<file path="src/rtl/fir_sample_capture_pkg.sv">
`default_nettype none
// ============================================================================
// Module      : fir_sample_capture_pkg
// Description : Shared definitions for the FIR sample capture block: default
//               sample width, buffer depth, address width and the capture FSM
//               state encoding.
// Revision    : 1.0 - initial release
// ============================================================================
package fir_sample_capture_pkg;

  localparam int N_DEF     = 16;  // sample width, matches fir_filter data width
  localparam int DEPTH_DEF = 32;  // capture buffer entries (power of two)
  localparam int AW_DEF    = 5;   // log2(DEPTH_DEF)

  typedef enum logic [1:0] {
    ST_IDLE    = 2'd0,
    ST_CAPTURE = 2'd1,
    ST_DONE    = 2'd2
  } cap_state_t;

endpackage : fir_sample_capture_pkg
`default_nettype wire

</file>
<file path="src/rtl/fir_sample_capture_if.sv">
`default_nettype none
// ============================================================================
// Module      : fir_sample_capture_if
// Description : Stream/readback bundle between a sample producer (master) and
//               the capture block (slave).
//   sample_in    master->slave  N     signed filter output sample
//   sample_valid master->slave  1     sample_in valid this cycle
//   arm          master->slave  1     start-capture request
//   rd_addr      master->slave  AW    readback address
//   rd_data      slave->master  N     mem[rd_addr], 1-cycle latency
//   wr_addr      slave->master  AW    next write slot
//   busy / done  slave->master  1     capture in progress / capture complete
//   peak_max/min slave->master  N     signed extremes of current/last capture
//   zc_count     slave->master  AW+1  sign changes within the capture
// Revision    : 1.0 - initial release
// ============================================================================
interface fir_sample_capture_if #(
  parameter int N  = fir_sample_capture_pkg::N_DEF,
  parameter int AW = fir_sample_capture_pkg::AW_DEF
);

  logic [N-1:0]  sample_in;
  logic          sample_valid;
  logic          arm;
  logic [AW-1:0] rd_addr;
  logic [N-1:0]  rd_data;
  logic [AW-1:0] wr_addr;
  logic          busy;
  logic          done;
  logic [N-1:0]  peak_max;
  logic [N-1:0]  peak_min;
  logic [AW:0]   zc_count;

  modport master (
    output sample_in, sample_valid, arm, rd_addr,
    input  rd_data, wr_addr, busy, done, peak_max, peak_min, zc_count
  );

  modport slave (
    input  sample_in, sample_valid, arm, rd_addr,
    output rd_data, wr_addr, busy, done, peak_max, peak_min, zc_count
  );

endinterface : fir_sample_capture_if
`default_nettype wire

</file>
<file path="src/rtl/fir_capture_ram.sv">
`default_nettype none
// ============================================================================
// Module      : fir_capture_ram
// Description : DEPTH x N capture buffer. One synchronous write port and one
//               registered read port; a read of the address being written in
//               the same cycle returns the old contents. Storage is never
//               reset, only the read data register is.
//   clk       in   1    rising-edge clock
//   reset     in   1    synchronous active-low reset (read register only)
//   we_i      in   1    write enable
//   waddr_i   in   AW   write address
//   wdata_i   in   N    write data
//   raddr_i   in   AW   read address
//   rdata_o   out  N    registered read data
// Revision    : 1.0 - initial release
// ============================================================================
module fir_capture_ram #(
  parameter int N     = 16,
  parameter int DEPTH = 32,
  parameter int AW    = 5
) (
  input  wire logic          clk,
  input  wire logic          reset,
  input  wire logic          we_i,
  input  wire logic [AW-1:0] waddr_i,
  input  wire logic [N-1:0]  wdata_i,
  input  wire logic [AW-1:0] raddr_i,
  output logic      [N-1:0]  rdata_o
);

  logic [N-1:0] mem_q [DEPTH];
  logic [N-1:0] rdata_q;

  // Storage kept out of any reset so it maps onto block RAM.
  always_ff @(posedge clk) begin
    if (we_i) begin
      mem_q[waddr_i] <= wdata_i;
    end
  end

  always_ff @(posedge clk) begin
    if (!reset) begin
      rdata_q <= '0;
    end else begin
      rdata_q <= mem_q[raddr_i];
    end
  end

  assign rdata_o = rdata_q;

endmodule : fir_capture_ram
`default_nettype wire

</file>
<file path="src/rtl/fir_sample_capture.sv">
`default_nettype none
// ============================================================================
// Module      : fir_sample_capture
// Description : Sink end of the FIR sample stream. After an arm pulse it
//               stores DEPTH consecutive valid samples, tracks the signed
//               peak max/min and then holds the results for readback.
//   clk    in     1   rising-edge clock
//   reset  in     1   synchronous active-low reset
//   bus    slave      fir_sample_capture_if (stream in, status and readback out)
// Configuration macro:
//   FIR_CAPTURE_ZC_EN - when defined, zc_count counts sign changes between
//                       consecutive captured samples; otherwise it reads 0.
// Revision    : 1.0 - initial release
// ============================================================================
module fir_sample_capture
  import fir_sample_capture_pkg::*;
#(
  parameter int N     = N_DEF,
  parameter int DEPTH = DEPTH_DEF,
  parameter int AW    = AW_DEF
) (
  input wire logic          clk,
  input wire logic          reset,
  fir_sample_capture_if.slave bus
);

  cap_state_t            state_q;
  logic [AW-1:0]         wr_addr_q;
  logic signed [N-1:0]   peak_max_q;
  logic signed [N-1:0]   peak_min_q;
  logic                  first_q;     // next captured sample is the first of its capture
  logic                  busy_q;
  logic                  done_q;

  logic                  w_we;
  logic                  w_last;
  logic signed [N-1:0]   w_sample;

`ifdef FIR_CAPTURE_ZC_EN
  logic [AW:0]           zc_q;
  logic                  prev_neg_q;  // sign bit of the previously captured sample
`endif

  assign w_sample = $signed(bus.sample_in);
  assign w_we     = (state_q == ST_CAPTURE) && bus.sample_valid;
  assign w_last   = (wr_addr_q == AW'(DEPTH - 1));

  always_ff @(posedge clk) begin
    if (!reset) begin
      state_q    <= ST_IDLE;
      wr_addr_q  <= '0;
      peak_max_q <= '0;
      peak_min_q <= '0;
      first_q    <= 1'b1;
      busy_q     <= 1'b0;
      done_q     <= 1'b0;
`ifdef FIR_CAPTURE_ZC_EN
      zc_q       <= '0;
      prev_neg_q <= 1'b0;
`endif
    end else begin
      case (state_q)
        ST_CAPTURE: begin
          // arm is deliberately ignored here; only valid samples advance.
          if (bus.sample_valid) begin
            wr_addr_q <= wr_addr_q + 1'b1;  // wraps DEPTH-1 -> 0 naturally
            first_q   <= 1'b0;
            if (first_q) begin
              peak_max_q <= w_sample;
              peak_min_q <= w_sample;
            end else begin
              if (w_sample > peak_max_q) peak_max_q <= w_sample;
              if (w_sample < peak_min_q) peak_min_q <= w_sample;
            end
`ifdef FIR_CAPTURE_ZC_EN
            // Zero has a clear sign bit, so it counts as positive.
            prev_neg_q <= w_sample[N-1];
            if (!first_q && (w_sample[N-1] != prev_neg_q)) begin
              zc_q <= zc_q + 1'b1;
            end
`endif
            if (w_last) begin
              state_q <= ST_DONE;
              busy_q  <= 1'b0;
              done_q  <= 1'b1;
            end
          end
        end
        default: begin
          // IDLE, DONE (and the unused encoding) wait for arm. Peaks are
          // held until the first sample of the new capture re-seeds them.
          if (bus.arm) begin
            state_q   <= ST_CAPTURE;
            wr_addr_q <= '0;
            first_q   <= 1'b1;
            busy_q    <= 1'b1;
            done_q    <= 1'b0;
`ifdef FIR_CAPTURE_ZC_EN
            zc_q      <= '0;
`endif
          end
        end
      endcase
    end
  end

  fir_capture_ram #(
    .N     (N),
    .DEPTH (DEPTH),
    .AW    (AW)
  ) u_ram (
    .clk     (clk),
    .reset   (reset),
    .we_i    (w_we),
    .waddr_i (wr_addr_q),
    .wdata_i (bus.sample_in),
    .raddr_i (bus.rd_addr),
    .rdata_o (bus.rd_data)
  );

  assign bus.wr_addr  = wr_addr_q;
  assign bus.busy     = busy_q;
  assign bus.done     = done_q;
  assign bus.peak_max = peak_max_q;
  assign bus.peak_min = peak_min_q;
`ifdef FIR_CAPTURE_ZC_EN
  assign bus.zc_count = zc_q;
`else
  assign bus.zc_count = '0;
`endif

endmodule : fir_sample_capture
`default_nettype wire

</file>
<file path="src/flat_wrapper.sv">
// flat-port wrapper written by rule: the top's interface ports become plain ports
module fir_sample_capture_flat import fir_sample_capture_pkg::*;
#(
  parameter int N     = N_DEF,
  parameter int DEPTH = DEPTH_DEF,
  parameter int AW    = AW_DEF
)
  (clk, reset, bus_sample_in, bus_sample_valid, bus_arm, bus_rd_addr, bus_rd_data, bus_wr_addr, bus_busy, bus_done, bus_peak_max, bus_peak_min, bus_zc_count);
  fir_sample_capture_if #(.N(N), .AW(AW)) bus_i ();
  input wire logic clk;
  input wire logic reset;
  input wire logic [$bits(bus_i.sample_in)-1:0] bus_sample_in;
  input wire logic [$bits(bus_i.sample_valid)-1:0] bus_sample_valid;
  input wire logic [$bits(bus_i.arm)-1:0] bus_arm;
  input wire logic [$bits(bus_i.rd_addr)-1:0] bus_rd_addr;
  output wire logic [$bits(bus_i.rd_data)-1:0] bus_rd_data;
  output wire logic [$bits(bus_i.wr_addr)-1:0] bus_wr_addr;
  output wire logic [$bits(bus_i.busy)-1:0] bus_busy;
  output wire logic [$bits(bus_i.done)-1:0] bus_done;
  output wire logic [$bits(bus_i.peak_max)-1:0] bus_peak_max;
  output wire logic [$bits(bus_i.peak_min)-1:0] bus_peak_min;
  output wire logic [$bits(bus_i.zc_count)-1:0] bus_zc_count;
  assign bus_i.sample_in = bus_sample_in;
  assign bus_i.sample_valid = bus_sample_valid;
  assign bus_i.arm = bus_arm;
  assign bus_i.rd_addr = bus_rd_addr;
  assign bus_rd_data = bus_i.rd_data;
  assign bus_wr_addr = bus_i.wr_addr;
  assign bus_busy = bus_i.busy;
  assign bus_done = bus_i.done;
  assign bus_peak_max = bus_i.peak_max;
  assign bus_peak_min = bus_i.peak_min;
  assign bus_zc_count = bus_i.zc_count;
  fir_sample_capture #(.N(N), .DEPTH(DEPTH), .AW(AW)) u_core (.clk(clk), .reset(reset), .bus(bus_i));
endmodule
</file>
<file path="config.mk">
export PLATFORM = ihp-sg13g2
export DESIGN_NAME = fir_sample_capture_flat
export DESIGN_NICKNAME = d
export VERILOG_FILES = /design/src/rtl/fir_sample_capture_pkg.sv /design/src/rtl/fir_sample_capture_if.sv /design/src/rtl/fir_capture_ram.sv /design/src/rtl/fir_sample_capture.sv /design/src/flat_wrapper.sv
export SDC_FILE = /design/constraint.sdc
export NUM_CORES = 1
export LEC_CHECK = 0
export BUFFER_PORTS_ARGS = -buffer_cell sg13g2_buf_4
export CAP_MARGIN = 20
export CORE_MARGIN = 22
export CORE_UTILIZATION = 32
export CTS_CLUSTER_DIAMETER = 80
export CTS_CLUSTER_SIZE = 8
export DETAILED_ROUTE_END_ITERATION = 6
export SETUP_SLACK_MARGIN = 0.1
export SKIP_CTS_REPAIR_TIMING = 1
export SYNTH_ARGS = -nofsm -noshare
export SYNTH_HDL_FRONTEND = slang
export SYNTH_SLANG_ARGS = --single-unit
</file>
<file path="constraint.sdc">
create_clock -name clk -period 1.7 [get_ports clk]
set_clock_uncertainty 0.2 [all_clocks]
set_input_delay 0.255 -clock clk [delete_from_list [all_inputs] [get_ports clk]]
set_output_delay 0.255 -clock clk [all_outputs]
set_load 0.05 [all_outputs]
</file>
==> flow_summary.toml <==
[worst_hold_path]
worst_hold_path_type = "in2reg"
hold_depth = 4

[logic_synthesis]
synth.avg_cell_area_um2 = 25.7
ys.flop_type = "dfrbpq_1"
yosysSeqAreaShare_pct = 56.5
synth-warning-count = 1
postSynthRegisterBits = 568
syn_area_mm2 = 0.0492
synth_top_area_cell = "dfrbpq_1"
synth_cell_types = 36
yosys.area.top_type_share_pct = 56.5
syn_inst = 1915
synth_area_leaders = "dfrbpq_1, mux2_1, mux4_1"

[grt]
grt_start_max_net_pins = 17
first_global_vias = 17900
grt_util_all_layers_pct = 6.35
overflow = 0
grt_first_pass_wirelength_um = 138000
antenna_found_initial = 0

[power_and_ir_drop]
leakage_uw = 6.12
power_density_mw_per_mm2 = 523
ir_drop_mv = 6.85
total_power_uw = 32700

[timing]
min_period_ps = 1610
fmax_mhz = 621
fin_crit_sh_pct = 94.7
hold_viol_final = 0
setup_viol = 0
worst_pin_slew_ps = 264
grt_setup_unrepaired = "yes"
finalMaxSlewViolations = 0
drv_fanout = 1
maxSlewHeadroom_pct = 89.5

[detailed_routing]
route.metal4.wl_um = 525
detail_route.first_pass.iterations = 4
drtAntennaViolNets = 0
drc = 0
drt_iter0_drc = 550
routed_wl_um = 93500
wl_metal3_um = 44700
wl_metal2_um = 48300
wire_per_inst_um = 32.5
via_per_inst = 5.73
vias = 16500

[clock_tree]
clkLatencyLatePin_ps = 340
clk_pin_slew_ps = 20
clock_sinks = 568
h-tree-depth = 4
cts_tree = "done"
root_buffer = "buf_16"
cts_buffers = 89
clock_path_buffers = 3

[placed_design]
dp.cells = 2721
gp_congestion = 0.491
hpwlAfterDp_um = 72100
port_buffers = 79

[layout]
layout_common_cells = "tiehi, dfrbpq_1, mux2_1"
fin_nets = 2890
final_common_cell = "tiehi"
syn_to_final_growth_pct = 27.0
stdcell_count = 2875
layout-drive-gt1-share_pct = 14.5
final_core_util_pct = 40.9
diodes = 0

[worst_setup_path]
cp-start-kind = "flip-flop"
regToRegStartpoint = "u_core.bus.peak_max[4]"
reg2reg_to = "u_core.bus.peak_max[13]"
crit_path_max_incr_delay_ps = 200
worstRegToRegCells = 9
critical_path_class = "reg2reg"
cpMostUsedCell = "o21ai_1"
crit_chain = "nor2b_2 -> buf_1 -> a21o_1 -> a21oi_1 -> o21ai_1 -> a221oi_1 -> o21ai_1 -> buf_4 -> mux2_1"
worstSetupStartpoint = "u_core.bus.peak_max[4]"
cp.depth = 9
cp_max_fo = 8
crit_slowest_cell = "dfrbpq_2"
critPathArrivalTime_ps = 1630
cp-end-kind = "flip-flop"
crit_buf_inv = 2
path_delay_family = "compound AO/OA/AOI/OAI gates"
r2r_setup_slack_ps = 90
worstPathRequired_ps = 1720
endpoint = "u_core.bus.peak_max[13]"

[job]
maxCapViolCount = 0

[floorplanning]
ioPinCount = 86
row_count = 103
nWellTaps = 0
dieArea_mm2 = 0.190
die_w_um = 436
core-area_mm2 = 0.153
die_h_um = 436
start_util_pct = 32.3

[outcome]
status = "complete, but fails checks"
violations = "max-fanout violations"
[cell usage after synthesis (4+ instances only)]
cell / count
a21o_1: 8
a21oi_1: 34
a221oi_1: 5
a22oi_1: 20
and2_1: 35
buf_1: 92
buf_2: 73
buf_4: 38
buf_8: 16
dfrbpq_1: 568
inv_1: 13
inv_2: 5
mux2_1: 497
mux4_1: 151
nand2_1: 68
nand2b_1: 55
nand3_1: 39
nand3b_1: 20
nand4_1: 6
nor2_1: 63
nor2b_1: 23
o21ai_1: 60
xnor2_1: 4
xor2_1: 5
[worst register-to-register path: cells and delay by family, from the launching register on]
kind	cells	stage delay (ps)
AND/OR/NAND/NOR	1	110
buffers and inverters	2	260
AO/OA/AOI/OAI	5	550
multiplexers	1	170
flip-flops	1	200
[power breakdown]
part	switching, uW	internal (uW)
sequential	102	18500
combinational	876	890
clock	4100	8290
total	5080	27600
[worst min path at each step]
| stage | startpoint | endpoint | slack, ps |
|---|---|---|---|
| floorplan | u_core.u_ram.mem_q[18][0] | u_core.u_ram.mem_q[18][0] | 60 |
| global placement | u_core.u_ram.mem_q[18][15] | u_core.u_ram.mem_q[18][15] | 70 |
| detailed placement | u_core.u_ram.mem_q[10][14] | u_core.u_ram.mem_q[10][14] | 80 |
| CTS | bus_arm | u_core.state_q[0] | -140 |
| global route | reset | u_core.bus.peak_min[5] | 4 |
| finish | bus_sample_valid | u_core.bus.wr_addr[1] | 50 |
[flip-flops by register name, indices dropped and copies added, names as in the netlist]
name	flops
u_core.bus.peak_max	16
u_core.u_ram.mem_q	512
u_core.u_ram.rdata_o	16
u_core.bus.peak_min	16
u_core.bus.wr_addr	5
u_core.state_q	2
u_core.first_q	1
[per-stage QoR]
step | setup TNS [ps] | setup slack, ps | cell area (um2) | hold slack (ps)
2_1_floorplan | 0 | 79.0 | 53400 | 62.2
3_3_place_gp | -1180 | -83.6 | 57300 | 72.3
3_5_place_dp | -1530 | -75.1 | 57300 | 75.9
4_1_cts | 0 | 29.1 | 61800 | -144
5_1_grt | -101 | -20.9 | 62500 | 3.61
6_report | 0 | 89.8 | 62500 | 52.3
[metal layers]
metal   global-route usage (%)  vias to the layer above  part of all wire, %
Metal5                       0                        -               0.0053
Metal2                    14.4                     7501                   52
Metal1                       -                     8854                    -
Metal4                 0.00661                        2                 0.56
Metal3                    11.2                      110                   48
[kinds of logic (layout without fill, tap and decap cells)]
logic type	after synthesis	after routing	synth area share (%)
mux	648	648	30.0
buf+inv	239	627	4.99
simple gates	322	322	5.70
other cells	2	574	0.0295
xor+xnor	9	9	0.265
compound gates	127	127	2.53
flops	568	568	56.5
[area by class of cell]
class	count	area, um2
Clock buffer	97	4400
Clock inverter	4	29.0
Fill cell	8795	90200
Inverter	18	114
Multi-Input combinational cell	1106	19100
Sequential cell	568	27900
Tie cell	574	4170
Timing Repair Buffer	508	6900
(Power assumes the default switching activity.)
